--- config.mk ---
export PLATFORM = asap7
export DESIGN_NAME = sseg_capture
export DESIGN_NICKNAME = d
export VERILOG_FILES = /design/src/rtl/sseg_capture.sv
export SDC_FILE = /design/constraint.sdc
export NUM_CORES = 1
export LEC_CHECK = 0
export BUFFER_PORTS_ARGS = -buffer_cell BUFx2_ASAP7_75t_R
export CORE_MARGIN = 2
export CORE_UTILIZATION = 38
export CORNER = TC
export CTS_BUF_LIST = BUFx4_ASAP7_75t_R BUFx8_ASAP7_75t_R BUFx16f_ASAP7_75t_R
export CTS_CLUSTER_SIZE = 24
export DETAILED_ROUTE_END_ITERATION = 7
export PLACE_DENSITY_LB_ADDON = 0.08
export SYNTH_ARGS = -nofsm -noshare
export SYNTH_HDL_FRONTEND = slang
export SYNTH_SLANG_ARGS = --single-unit
--- constraint.sdc ---
# times in ps, capacitances in fF
create_clock -name CLK -period 920 [get_ports CLK]
set_clock_uncertainty 15 [all_clocks]
set_input_delay 138 -clock CLK [delete_from_list [all_inputs] [get_ports CLK]]
set_output_delay 138 -clock CLK [all_outputs]
set_load 1 [all_outputs]
--- src/rtl/sseg_capture.sv ---
// sseg_capture: receive side of the multiplexed seven-segment link.
// Rebuilds the four displayed hex digits and decimal points from the sampled lines.
//
// state  | meaning
// IDLE   | no anode selected
// SETTLE | anode selected, waiting for the sample word to stay put
// HOLD   | current dwell already evaluated, waiting for the next change
module sseg_capture #(
  parameter int STABLE_CYCLES  = 16,
  parameter int TIMEOUT_CYCLES = 200000
) (
  input  logic        CLK,
  input  logic        RST,
  input  logic [7:0]  SEGMENTS,
  input  logic [3:0]  ANODES,
  output logic [15:0] DIGITS,
  output logic [3:0]  DP,
  output logic        VALID,
  output logic        FRAME_DONE,
  output logic        ERR
);

  localparam int SW = $clog2(STABLE_CYCLES + 1);
  localparam int TW = $clog2(TIMEOUT_CYCLES + 1);
  localparam logic [SW-1:0] STABLE_MAX   = SW'(STABLE_CYCLES);
  localparam logic [SW-1:0] STABLE_ARM   = SW'(STABLE_CYCLES - 2);
  localparam logic [TW-1:0] TIMEOUT_MAX  = TW'(TIMEOUT_CYCLES);
  localparam logic [TW-1:0] TIMEOUT_LAST = TW'(TIMEOUT_CYCLES - 1);

  typedef enum logic [1:0] {IDLE, SETTLE, HOLD} state_t;

  state_t        state, state_nxt;
  logic [7:0]    seg_meta, seg_sync;
  logic [3:0]    an_meta, an_sync;
  logic [11:0]   sample, sample_prev;
  logic [SW-1:0] stab_cnt;
  logic [TW-1:0] tmo_cnt;
  logic [15:0]   shadow;
  logic [3:0]    shadow_dp;
  logic [3:0]    seen, seen_nxt;
  logic          same, all_off, stable_hit;
  logic          eval, one_low, dec_hit, acc, bad, commit, tmo_hit;
  logic [1:0]    dig_idx;
  logic [3:0]    dec_val;

  function automatic logic [4:0] decode7(input logic [6:0] lit);
    case (lit)
      7'h3F: return {1'b1, 4'h0};
      7'h06: return {1'b1, 4'h1};
      7'h5B: return {1'b1, 4'h2};
      7'h4F: return {1'b1, 4'h3};
      7'h66: return {1'b1, 4'h4};
      7'h6D: return {1'b1, 4'h5};
      7'h7D: return {1'b1, 4'h6};
      7'h07: return {1'b1, 4'h7};
      7'h7F: return {1'b1, 4'h8};
      7'h6F: return {1'b1, 4'h9};
      7'h77: return {1'b1, 4'hA};
      7'h7C: return {1'b1, 4'hB};
      7'h39: return {1'b1, 4'hC};
      7'h5E: return {1'b1, 4'hD};
      7'h79: return {1'b1, 4'hE};
      7'h71: return {1'b1, 4'hF};
      default: return 5'b0;
    endcase
  endfunction

  assign sample  = {an_sync, seg_sync};
  assign same    = (sample == sample_prev);
  assign all_off = &an_sync;
  // the matching sample of this cycle completes a run of STABLE_CYCLES identical words
  assign stable_hit = same && (stab_cnt >= STABLE_ARM);
  assign {dec_hit, dec_val} = decode7(~seg_sync[6:0]);

  always_comb begin
    dig_idx = 2'd0;
    one_low = 1'b1;
    case (an_sync)
      4'b1110: dig_idx = 2'd0;
      4'b1101: dig_idx = 2'd1;
      4'b1011: dig_idx = 2'd2;
      4'b0111: dig_idx = 2'd3;
      default: one_low = 1'b0;
    endcase
  end

  always_ff @(posedge CLK) begin
    if (RST) state <= IDLE;
    else     state <= state_nxt;
  end

  always_comb begin
    state_nxt = state;
    case (state)
      IDLE:    if (!all_off) state_nxt = SETTLE;
      SETTLE:  if (all_off) state_nxt = IDLE;
               else if (stable_hit) state_nxt = HOLD;
      HOLD:    if (!same) state_nxt = all_off ? IDLE : SETTLE;
      default: state_nxt = IDLE;
    endcase
  end

  always_comb begin
    eval    = (state == SETTLE) && !all_off && stable_hit;
    acc     = eval && one_low && dec_hit;
    bad     = eval && !(one_low && dec_hit);
    commit  = (seen == 4'hF);
    tmo_hit = !acc && (tmo_cnt == TIMEOUT_LAST);
    seen_nxt = seen;
    if (commit || tmo_hit) seen_nxt = 4'h0;
    if (acc) seen_nxt[dig_idx] = 1'b1;
  end

  always_ff @(posedge CLK) begin
    if (RST) begin
      seg_meta    <= '0;
      seg_sync    <= '0;
      an_meta     <= '0;
      an_sync     <= '0;
      sample_prev <= '0;
      stab_cnt    <= '0;
      tmo_cnt     <= '0;
      shadow      <= '0;
      shadow_dp   <= '0;
      seen        <= '0;
      DIGITS      <= '0;
      DP          <= '0;
      VALID       <= 1'b0;
      FRAME_DONE  <= 1'b0;
      ERR         <= 1'b0;
    end else begin
      seg_meta    <= SEGMENTS;
      seg_sync    <= seg_meta;
      an_meta     <= ANODES;
      an_sync     <= an_meta;
      sample_prev <= sample;
      if (!same)                   stab_cnt <= '0;
      else if (stab_cnt != STABLE_MAX) stab_cnt <= stab_cnt + SW'(1);
      if (acc)                     tmo_cnt <= '0;
      else if (tmo_cnt != TIMEOUT_MAX) tmo_cnt <= tmo_cnt + TW'(1);
      seen       <= seen_nxt;
      FRAME_DONE <= commit;
      if (bad) ERR <= 1'b1;
      // commit copies the shadow as it stood before any write on this edge
      if (commit) begin
        DIGITS <= shadow;
        DP     <= shadow_dp;
        VALID  <= 1'b1;
      end
      if (tmo_hit) VALID <= 1'b0;
      if (acc) begin
        shadow[{dig_idx, 2'b00} +: 4] <= dec_val;
        shadow_dp[dig_idx]            <= ~seg_sync[7];
      end
    end
  end

endmodule

--- asap7_excerpts/config.mk ---
# From asap7/config.mk (excerpt)
# A value set with ?= is a default, which the design's own settings replace.
export DONT_USE_CELLS          = *x1p*_ASAP7* *xp*_ASAP7*
export DONT_USE_CELLS          += SDF* ICG*
export MIN_ROUTING_LAYER       ?= M2
export MIN_CLK_ROUTING_LAYER   ?= M4
export MAX_ROUTING_LAYER       ?= M7
--- asap7_excerpts/tech.lef ---
# From asap7/lef/asap7_tech_1x_201209.lef (excerpt)
LAYER M2
  TYPE ROUTING ;
  DIRECTION HORIZONTAL ;
  WIDTH 0.018 ;
  PITCH 0.045 0.036 ;
END M2
LAYER M3
  TYPE ROUTING ;
  DIRECTION VERTICAL ;
  PITCH 0.036 ;
  WIDTH 0.018 ;
END M3
LAYER M4
  TYPE ROUTING ;
  DIRECTION HORIZONTAL ;
  PITCH 0.048 ;
  WIDTH 0.024 ;
END M4
LAYER M5
  TYPE ROUTING ;
  DIRECTION VERTICAL ;
  PITCH 0.048 ;
  WIDTH 0.024 ;
END M5
LAYER M6
  TYPE ROUTING ;
  DIRECTION HORIZONTAL ;
  PITCH 0.064 ;
  WIDTH 0.032 ;
END M6
LAYER M7
  TYPE ROUTING ;
  DIRECTION VERTICAL ;
  PITCH 0.064 ;
  WIDTH 0.032 ;
  TYPE ROUTING ;
  DIRECTION VERTICAL ;
END M7
# From asap7/lef/asap7sc7p5t_28_R_1x_220121a.lef (excerpt)
SITE asap7sc7p5t
  CLASS CORE ;
  SIZE 0.054 BY 0.270 ;
END asap7sc7p5t
--- asap7_excerpts/setRC.tcl ---
# From asap7/setRC.tcl (excerpt)
# Resistance in kohm and capacitance in fF, per um of wire. Final timing uses extracted values instead.
set_layer_rc -layer M2 -resistance 4.62311E-02 -capacitance 1.84542E-01
set_layer_rc -layer M3 -resistance 3.63251E-02 -capacitance 1.53955E-01
set_layer_rc -layer M4 -resistance 2.03083E-02 -capacitance 1.89434E-01
set_layer_rc -layer M5 -resistance 1.93005E-02 -capacitance 1.71593E-01
set_layer_rc -layer M6 -resistance 1.18619E-02 -capacitance 1.76146E-01
set_layer_rc -layer M7 -resistance 1.25311E-02 -capacitance 1.47030E-01
set_wire_rc -signal -resistance 3.23151E-02 -capacitance 1.73323E-01
set_wire_rc -clock -resistance 5.13971E-02 -capacitance 1.44549E-01
--- asap7_excerpts/cells.lib ---
/* Parts of the Liberty data used for synthesis and timing (excerpt, values as in the source). It
   holds, for a selection of cell families, the type with the most total area after synthesis (run
   1). Some cells of the worst setup path after synthesis (run 1) are included. Delay tables are
   given for some arcs of that path, cut to the rows and columns near its slews and loads. Of an
   arc's conditions, only those that set its delay on the path are kept. Further tables are
   examples, with their first few index points only. Units and nominal conditions, the same in each
   file, are given once. Everything else is left out. */
/* asap7/lib/NLDM/asap7sc7p5t_SEQ_RVT_TT_nldm_220123.lib */
library (asap7sc7p5t_SEQ_RVT_TT_nldm_220123) {
  delay_model : table_lookup;
  capacitive_load_unit (1,ff);
  leakage_power_unit : "1pW";
  time_unit : "1ps";
  voltage_unit : "1V";
  nom_temperature : 25;
  nom_voltage : 0.7;
  operating_conditions (PVT_0P7V_25C) {
    process : 1;
    temperature : 25;
    voltage : 0.7;
  }
  lu_table_template (delay_template_7x7) {
    variable_1 : input_net_transition;
    variable_2 : total_output_net_capacitance;
  }
  power_lut_template (passive_power_template_7x1) {
    variable_1 : input_transition_time;
  }
  cell (DFFHQNx1_ASAP7_75t_R) {
    area : 0.2916;
    leakage_power () {
      value : 229.737;
    }
    pin (QN) {
      direction : output;
      function : "IQN";
      timing () {
        related_pin : "CLK";
        timing_sense : non_unate;
        timing_type : rising_edge;
        cell_fall (delay_template_7x7) {
          index_1 ("5, 10");
          index_2 ("2.88, 5.76");
          values ( \
            "58.9449, 71.3712", \
            "60.6831, 73.1098" \
          );
        }
      }
    }
    pin (CLK) {
      direction : input;
      capacitance : 0.474736;
      rise_capacitance : 0.474467;
      fall_capacitance : 0.474736;
      internal_power () {
        when : "(!D * !QN)";
        fall_power (passive_power_template_7x1) {
          index_1 ("5, 10, 20");
          values ( \
            "0.573837, 0.570405, 0.564506" \
          );
        }
      }
    }
    pin (D) {
      direction : input;
      capacitance : 0.558822;
      rise_capacitance : 0.558822;
      fall_capacitance : 0.555706;
    }
    ff (IQN,IQNN) {
      clocked_on : "CLK";
      next_state : "!D";
    }
  }
}
/* asap7/lib/NLDM/asap7sc7p5t_SIMPLE_RVT_TT_nldm_211120.lib.gz */
library (asap7sc7p5t_SIMPLE_RVT_TT_nldm_211120) {
  lu_table_template (delay_template_7x7_x1) {
    variable_1 : input_net_transition;
    variable_2 : total_output_net_capacitance;
  }
  power_lut_template (power_template_7x7_x1) {
    variable_1 : input_transition_time;
    variable_2 : total_output_net_capacitance;
  }
  cell (AND2x2_ASAP7_75t_R) {
    area : 0.08748;
    pin (Y) {
      direction : output;
      function : "(A * B)";
      timing () {
        related_pin : "B";
        timing_sense : positive_unate;
        timing_type : combinational;
        cell_rise (delay_template_7x7_x1) {
          index_1 ("5, 10, 20");
          index_2 ("1.44, 2.88, 5.76");
          values ( \
            "19.3874, 22.9997, 29.2926", \
            "21.042, 24.6474, 30.9179", \
            "24.0901, 27.6689, 33.958" \
          );
        }
      }
    }
    pin (A) {
      direction : input;
      capacitance : 0.483326;
      rise_capacitance : 0.483326;
      fall_capacitance : 0.470103;
    }
    pin (B) {
      direction : input;
      capacitance : 0.526322;
      rise_capacitance : 0.526025;
      fall_capacitance : 0.526322;
    }
  }
  cell (AND3x1_ASAP7_75t_R) {
    area : 0.08748;
    leakage_power () {
      value : 100.76;
    }
    pin (Y) {
      direction : output;
      function : "(A * B * C)";
    }
    pin (A) {
      direction : input;
      capacitance : 0.589755;
      rise_capacitance : 0.589102;
      fall_capacitance : 0.589755;
    }
    pin (B) {
      direction : input;
      capacitance : 0.553015;
      rise_capacitance : 0.553015;
      fall_capacitance : 0.541101;
    }
    pin (C) {
      direction : input;
      capacitance : 0.55229;
      rise_capacitance : 0.55229;
      fall_capacitance : 0.539277;
    }
  }
  cell (NAND2x1_ASAP7_75t_R) {
    area : 0.08748;
    leakage_power () {
      value : 91.2355;
    }
    pin (Y) {
      direction : output;
      function : "(!A) + (!B)";
      internal_power () {
        related_pin : "B";
        rise_power (power_template_7x7_x1) {
          index_1 ("5, 10, 20");
          index_2 ("0.72, 1.44");
          values ( \
            "0.193895, 0.201608", \
            "0.186267, 0.19231", \
            "0.178721, 0.183319" \
          );
        }
      }
    }
    pin (A) {
      direction : input;
      capacitance : 0.990183;
      rise_capacitance : 0.990183;
      fall_capacitance : 0.953971;
    }
    pin (B) {
      direction : input;
      capacitance : 0.990331;
      rise_capacitance : 0.988843;
      fall_capacitance : 0.990331;
    }
  }
  cell (NOR2x1_ASAP7_75t_R) {
    area : 0.08748;
    leakage_power () {
      value : 82.0628;
    }
    pin (Y) {
      direction : output;
      function : "(!A * !B)";
    }
    pin (A) {
      direction : input;
      capacitance : 1.00136;
      rise_capacitance : 0.963743;
      fall_capacitance : 1.00136;
    }
    pin (B) {
      direction : input;
      capacitance : 1.01718;
      rise_capacitance : 1.01718;
      fall_capacitance : 1.01471;
    }
  }
  cell (OR3x1_ASAP7_75t_R) {
    area : 0.08748;
    pin (Y) {
      direction : output;
      function : "(A) + (B) + (C)";
      timing () {
        related_pin : "C";
        timing_sense : positive_unate;
        timing_type : combinational;
        cell_fall (delay_template_7x7_x1) {
          index_1 ("10, 20, 40");
          index_2 ("1.44, 2.88");
          values ( \
            "32.6708, 38.621", \
            "34.7543, 40.6799", \
            "38.4776, 44.4442" \
          );
        }
      }
    }
    pin (A) {
      direction : input;
      capacitance : 0.591509;
      rise_capacitance : 0.591509;
      fall_capacitance : 0.589412;
    }
    pin (B) {
      direction : input;
      capacitance : 0.553062;
      rise_capacitance : 0.541743;
      fall_capacitance : 0.553062;
    }
    pin (C) {
      direction : input;
      capacitance : 0.553348;
      rise_capacitance : 0.540973;
      fall_capacitance : 0.553348;
    }
  }
  cell (XOR2x2_ASAP7_75t_R) {
    area : 0.16038;
    pin (Y) {
      direction : output;
      function : "(A * !B) + (!A * B)";
      timing () {
        related_pin : "B";
        timing_sense : negative_unate;
        timing_type : combinational;
        when : "A";
        cell_rise (delay_template_7x7_x1) {
          index_1 ("5, 10, 20, 40");
          index_2 ("1.44, 2.88");
          values ( \
            "32.5345, 36.3248", \
            "34.2749, 38.0655", \
            "37.7394, 41.5295", \
            "43.6157, 47.4716" \
          );
        }
      }
    }
    pin (A) {
      direction : input;
      capacitance : 0.920837;
      rise_capacitance : 0.839147;
      fall_capacitance : 0.920837;
    }
    pin (B) {
      direction : input;
      capacitance : 0.972031;
      rise_capacitance : 0.972031;
      fall_capacitance : 0.964337;
    }
  }
}
Use of the excerpt's cells after synthesis (run 1)

Instances and area:

| cell type                     | number | area of all instances (µm²) |
|---|---|---|
| DFFHQNx1                      | 108    | 31.493 |
| NAND2x1                       | 39     | 3.412 |
| AND3x1                        | 37     | 3.237 |
| NOR2x1                        | 32     | 2.799 |
| XOR2x2                        | 16     | 2.566 |
| OR3x1                         | 23     | 2.012 |
| AND2x2                        | 21     | 1.837 |
| types not in the excerpt (31) | 217    | 20.427 |
| total                         | 493    | 67.782 |

Worst setup path after synthesis (run 1), arc by arc

No wires, ideal clock.

Path kind: register to register
Clock arrival at the launching flip-flop: 0.0 ps

Arc by arc:

| cell type | arc       | transitions  | slew at the input (ps) | fanout | output load (fF) | arc delay (ps) | arrival at the output (ps) |
|---|---|---|---|---|---|---|---|
| DFFHQNx1  | CLK -> QN | rise -> fall | 0.0                    | 5      | 3.62             | 60.4           | 60.4 |
| OR4x1     | B -> Y    | fall -> fall | 39.6                   | 7      | 4.21             | 57.9           | 118.3 |
| OR4x1     | C -> Y    | fall -> fall | 37.4                   | 5      | 3.11             | 53.9           | 172.2 |
| OR5x1     | E -> Y    | fall -> fall | 30.3                   | 3      | 2.05             | 57.7           | 229.9 |
| OR2x2     | B -> Y    | fall -> fall | 25.9                   | 4      | 3.01             | 32.8           | 262.7 |
| OR3x1     | C -> Y    | fall -> fall | 16.7                   | 2      | 1.51             | 34.3           | 297.0 |
| XOR2x2    | B -> Y    | fall -> rise | 17.7                   | 1      | 0.53             | 34.6           | 331.6 |
| AND2x2    | B -> Y    | rise -> rise | 8.9                    | 1      | 0.56             | 18.5           | 350.0 |

Data arrival time: 350.0 ps
Data required time: 888.1 ps
Slack: 538.0 ps

==> impl_metrics.csv, run 1 <==
group,metric,value,unit
sta,relSlewSlack,28.19,%
yosys,syn_area,67.78,µm²
yosys,seq_area_frac_synth,46.46,%
status,status,"finished clean",
clock_tree,cts_buffers,9,
yosys,yosys-top-cells-count,"108 x DFFHQNx1, 58 x INVx1, 39 x NAND2x1, 37 x AND3x1, 32 x NOR2x1",
sta,worst_pin_slew,229.8,ps
floorplanning,die-area,301.2,µm²
yosys,synthTopCellsByArea,"DFFHQNx1 46%, NAND2x1 5.0%, AND3x1 4.8%",
clock_tree,post_cts_resized,0,
sta,rsz0062_at_grt,"no",
setup_path,worstPathArrival,515,ps
route,wirelength_m2,513,µm
route,routed-wl-m4,66,µm
yosys,yosysWarnings,1,
route,drt_iter0_drc,150,
pwr,power_leakage,65.43,nW
clock_tree,htree_levels,3,
pwr,powerDensity,3378,nW/µm²
yosys,synth.largest_area_cell,"DFFHQNx1",
sta,final_hold_viol_count,0,
floorplanning,io_pins,37,
route,wl_m3,481,µm
global_route,first_global_vias,3662,
layout,diodes,0,
route,drc,0,
pwr,ir_drop,0.8498,mV
yosys,syn-num-nets,507,
layout,drive_above_1_share,28.19,%
sta,min_period,466.9,ps
place,dpl_cell_area,70.64,µm²
worst_hold_path,hold_path.class,"reg2reg",
setup_path,crit_fanout,12,
yosys,synth-seq-cells,108,
clock_tree,cts_setup_buffers,0,
clock_tree,tritoncts,"done",
yosys,avgSynthCellArea,0.1375,µm²
yosys,synth.most_common_cell,"DFFHQNx1",
floorplanning,num_rows,48,
global_route,grt-ovfl-total,0,
clock_tree,clk_path_buf_depth,2,
place,numPortBuffers,36,
clock_tree,cts_sinks,108,
clock_tree,cts_hold_buf,0,
floorplanning,core-area,172.2,µm²
place,globalplace.congestion,0.5676,
yosys,synthArstFlopShare,0,%
sta,finalSetupTns,0,ps
clock_tree,root_buffer,"BUFx4",
setup_path,crit_required,969,ps
route,routed_wl,1.084,mm
layout,fillers,836,
route,wl_per_cell,1.765,µm
yosys,yosysTopAreaCellShare,46.46,%
layout,num-nets-final,527,
yosys,syn-instance-count,493,
setup_path,start_kind,"register",
route,antenna_left,0,
global_route,grt_max_degree,43,
floorplanning,start_util,39.37,%
layout,final_area,72.83,µm²
setup_path,endpoint_kind,"register",
sta,slew_viol_final,0,
yosys,synth_flop_cell,"DFFHQNx1",
clock_tree,clock_latency,67,ps
place,dpl.hpwl,771.7,µm
sta,fin_crit_sh,50.75,%
flow_run,maxCapViolCount,0,
global_route,grt_pass1_wl,1.792,mm
route,num_vias,3958,
route,first_pass_iters,2,
sta,finalSetupViolations,0,
floorplanning,floorplan.die.height,17.36,µm
yosys,synthDistinctLibCells,38,
layout,syn_to_final_growth,7.443,%
floorplanning,die-width,17.36,µm
route,vias_per_cell,6.446,
setup_path,worstSetupPathType,"reg2reg",
clock_tree,clk_pin_slew,28,ps
sta,max_freq,2142,MHz
global_route,grtUsageTotal,4.474,%
[per-stage QoR]
| step | total power [W] | hold WS (ps) | util [%] | worst slack [ps] | std cells |
|---|---|---|---|---|---|
| 6_report | 0.0002460 | 33.55 | 42.30 | 453.1 | 614 |
| 4_1_cts | 0.0002478 | 33.57 | 42.30 | 447.7 | 614 |
| 2_1_floorplan | 0.0001629 | 33.86 | - | 538.0 | 493 |
| 5_1_grt | 0.0002526 | 35.01 | 42.30 | 430.7 | 614 |
| 3_3_place_gp | 0.0001637 | 33.94 | 41.03 | 418.6 | 598 |
| 3_5_place_dp | 0.0001638 | 34.15 | 41.03 | 413.7 | 598 |
[routing by layer]
layer,vias to the layer above,part of all wire (%),track usage (%)
M3,141,44,7.874
M1,1683,-,-
M2,2109,47,11.06
M7,-,0,0
M4,25,6.1,1.618
M6,0,0,0
M5,0,2.0,1.374
[path summary, 6_finish.rpt]
kind / from / endpoint / slack [ps] / cells after the start
setup / recovery: seg_sync[5]$_SDFF_PP0_ / shadow[14]$_SDFFE_PP0P_ / 453 / 7
hold / removal: seg_meta[6]$_SDFF_PP0_ / seg_sync[6]$_SDFF_PP0_ / 34 / 1
setup reg to reg: seg_sync[5]$_SDFF_PP0_ / shadow[14]$_SDFFE_PP0P_ / 453 / 7
hold reg to reg: seg_meta[6]$_SDFF_PP0_ / seg_sync[6]$_SDFF_PP0_ / 34 / 1
[registers in the layout (all words and copies together), names as in the netlist]
signal / cells
shadow_dp: 4
an_sync: 4
DP: 4
DIGITS: 16
seen: 4
stab_cnt: 5
shadow: 16
FRAME_DONE: 1
tmo_cnt: 18
an_meta: 4
sample_prev: 12
VALID: 1
seg_sync: 8
seg_meta: 8
ERR: 1
state: 2
[cells by family after synthesis]
family | synth area share [%]
AOI/OAI and AO/OA | 13.85
DFF | 46.46
xor gates and xnor gates | 4.775
and+or+nand+nor | 27.04
buffers and inverters | 7.873
[layout by cell type, fill, tap and decap left out, types with 5 or more instances in the layout]
cell type / Yosys / final
DFFHQNx1: 108 / 108
INVx1: 58 / 58
NAND2x1: 39 / 39
AND3x1: 37 / 37
BUFx2: 15 / 36
NOR2x1: 32 / 32
OA211x2: 24 / 24
OR3x1: 23 / 23
AND2x2: 21 / 21
AO21x1: 19 / 19
XOR2x2: 16 / 16
OR4x1: 15 / 15
BUFx4: 1 / 11
AND4x1: 10 / 10
OAI21x1: 9 / 9
OR2x2: 8 / 8
OA21x2: 7 / 7
NOR3x1: 5 / 5
AO21x2: 5 / 5
[critical path: stages (launching register included)]
cell and delay (ps):
DFFHQNx1 101, XOR2x1 44, OR4x1 41, OR3x2 44
OR5x2 66, AOI211x1 78, NOR3x1 41, AO21x2 32
[layout make-up]
cell class	instances	area [µm²]	share of cell area, %
Clock inverter	1	0.07290	0.1001
Inverter	58	2.537	3.483
Timing Repair Buffer	38	2.858	3.924
Sequential cell	108	31.49	43.24
Multi-Input combinational cell	298	30.95	42.50
Clock buffer	15	2.114	2.903
Tap cell	96	2.799	3.844
[power breakdown]
part            total, W  switching, W  internal (W)
Sequential      0.000143    0.00000330      0.000140
Combinational  0.0000144    0.00000741    0.00000692
Clock          0.0000884     0.0000445     0.0000439
Power figures use the tool's default switching activity.
==> run 2, diff against run 1 <==
- clock period: 920 -> 386 ps (I/O delays scaled with it)
==> run 2 against run 1 <==
  * Hold slack lost 27 ps
  * Clock power grew 88%
  * Routed wire length grew 2.3%
  * Sequential cell count is the same
  * Critical path type unchanged
==> impl_metrics.csv, run 2 (synthesized netlist as in run 1, its figures left out) <==
group,metric,value,unit
status,status,"finished clean",
sta,min_period,372.4,ps
sta,relSlewSlack,51.16,%
sta,rsz0062_at_grt,"no",
setup_path,regToRegSetupSlack,14,ps
sta,hold_ws,6.381,ps
route,drc,0,
layout,largest_reg_flops,18,
worst_hold_path,hold_path.class,"in2reg",
pwr,total_power,0.0005495,W
flow_run,maxCapViolCount,0,
floorplanning,start_util,39.37,%
route,routed_wl,1.109,mm
layout,utilization,44.33,%
place,numPortBuffers,36,
sta,fin_crit_sh,96.49,%
setup_path,r2r_cells,7,
setup_path,worstSetupPathType,"reg2reg",
sta,finalSetupTns,0,ps
sta,slew_viol_final,0,
floorplanning,core-area,172.2,µm²
setup_path,worstPathArrival,413,ps
floorplanning,num_rows,48,
route,first_pass_iters,4,
setup_path,crit_fanout,7,
clock_tree,root_buffer,"BUFx4",
route,vias_per_cell,6.215,
setup_path,path_cells,"OR4x1, OR4x1, OR5x1, OR2x2, OR3x1, XOR2x2, AND2x2",
clock_tree,clock_latency,67,ps
clock_tree,cts_buffers,9,
pwr,powerDensity,7201,nW/µm²
global_route,grtUsageTotal,4.556,%
layout,reg_top3,"tmo_cnt (18), DIGITS (16), shadow (16)",
pwr,power_leakage,71.68,nW
pwr,ir_drop,2.019,mV
setup_path,crit_slowest_cell,"OR4x1",
global_route,grt-ovfl-total,0,
worst_hold_path,whs_path_depth,3,
route,num_vias,4114,
global_route,first_global_vias,3734,
layout,diodes,0,
layout,syn_to_final_growth,12.58,%
route,drt_iter0_drc,163,
global_route,grt_pass1_wl,1.813,mm
setup_path,cpMostUsedCell,"OR4x1",
floorplanning,floorplan.die.height,17.36,µm
sta,finalSetupViolations,0,
layout,final_cell_mix,"104 x DFFHQNx1, 58 x INVx1, 48 x BUFx2",
place,globalplace.congestion,0.5505,
floorplanning,die-width,17.36,µm
setup_path,rr_startpoint,"tmo_cnt[3]$_SDFFE_PP0P_",
worst_hold_path,whs_endpoint,"seg_meta[3]$_SDFF_PP0_",
global_route,grt_max_degree,42,
clock_tree,clk_pin_slew,31,ps
worst_hold_path,min_from,"SEGMENTS[3]",
sta,worst_pin_slew,156.3,ps
sta,final_hold_viol_count,0,
route,wl_per_cell,1.675,µm
floorplanning,die-area,301.2,µm²
layout,largest-register,"tmo_cnt",
sta,max_freq,2685,MHz
layout,drive_above_1_share,34.98,%
clock_tree,tritoncts,"done",
setup_path,reg2reg_to,"tmo_cnt[17]$_SDFFE_PP0P_",
setup_path,cpPeakStageDelay,59,ps
clock_tree,htree_levels,3,
clock_tree,clk_path_buf_depth,2,
setup_path,crit_required,427,ps
clock_tree,cts_sinks,108,
layout,num-nets-final,575,
setup_path,start_kind,"register",
layout,layout_commonest_cell,"DFFHQNx1",
setup_path,endpoint_kind,"register",
floorplanning,io_pins,37,
route,antenna_left,0,
place,dpl.hpwl,796.9,µm
-- run 2: cell types whose count changed in the layout (fill, tap and decap cells not counted), sizes merged --
cell,delta
BUF,+43
INV,+5
-- run 2: worst max path at each step --
| stage | startpoint | endpoint | slack, ps | cells past startpoint |
|---|---|---|---|---|
| floorplan | tmo_cnt[1]$_SDFFE_PP0P_ | tmo_cnt[17]$_SDFFE_PP0P_ | 4 | 7 |
| global placement | seg_sync[1]$_SDFF_PP0_ | shadow[14]$_SDFFE_PP0P_ | 13 | 8 |
| detailed placement | seg_sync[1]$_SDFF_PP0_ | shadow[14]$_SDFFE_PP0P_ | 11 | 8 |
| CTS | seg_sync[1]$_SDFF_PP0_ | shadow[14]$_SDFFE_PP0P_ | 5 | 8 |
| global route | tmo_cnt[3]$_SDFFE_PP0P_ | tmo_cnt[17]$_SDFFE_PP0P_ | 2 | 7 |
| finish | tmo_cnt[3]$_SDFFE_PP0P_ | tmo_cnt[17]$_SDFFE_PP0P_ | 14 | 7 |
-- run 2: final cells by class --
type / instances / area (µm²)
Clock buffer: 10 / 1.021
Tap cell: 96 / 2.799
Fill cell: 854 / 95.85
Inverter: 58 / 2.537
Timing Repair Buffer: 86 / 6.969
Clock inverter: 6 / 0.4811
Multi-Input combinational cell: 298 / 30.95
Sequential cell: 108 / 31.55
-- run 2: critical path, delay by kind of cell (launching register included) --
family | cells | cell delay [ps]
flops | 1 | 58
xor+xnor | 1 | 35
simple gates | 6 | 252
-- run 2: routing by layer --
layer / share of wire, % / GRT usage (%) / routed length (µm) / vias to the layer above
M1: - / - / - / 1778
M2: 48 / 11.27 / 530 / 2185
M3: 45 / 8.181 / 499 / 126
M4: 4.7 / 1.307 / 52 / 25
M5: 2.3 / 1.520 / 26 / 0
M6: 0 / 0 / 0 / 0
M7: 0 / 0 / 0 / -
-- run 2: where the power goes --
part | internal (W) | switching (W) | total [W]
Combinational | 0.0000230 | 0.0000232 | 0.0000462
Sequential | 0.000333 | 0.00000416 | 0.000338
Clock | 0.0000540 | 0.000112 | 0.000166
Total | 0.000410 | 0.000139 | 0.000549
-- run 2: per-stage QoR --
stage                     instance area (µm²)  setup slack [ps]  instances
after global placement                  73.18             13.08        627
after floorplan                         67.78             4.044        493
final                                   76.31             13.55        662
after CTS                               75.55             5.191        655
after global routing                    76.31             1.745        662
after detailed placement                73.18             11.06        627
-- run 2: repair_timing --
action                                  in CTS  in global routing
setup buffers                                0                  7
resized for setup                            0                  5
endpoints found under the setup margin       0                  7
hold buffers                                12                  0
endpoints found under the hold margin       12                  0
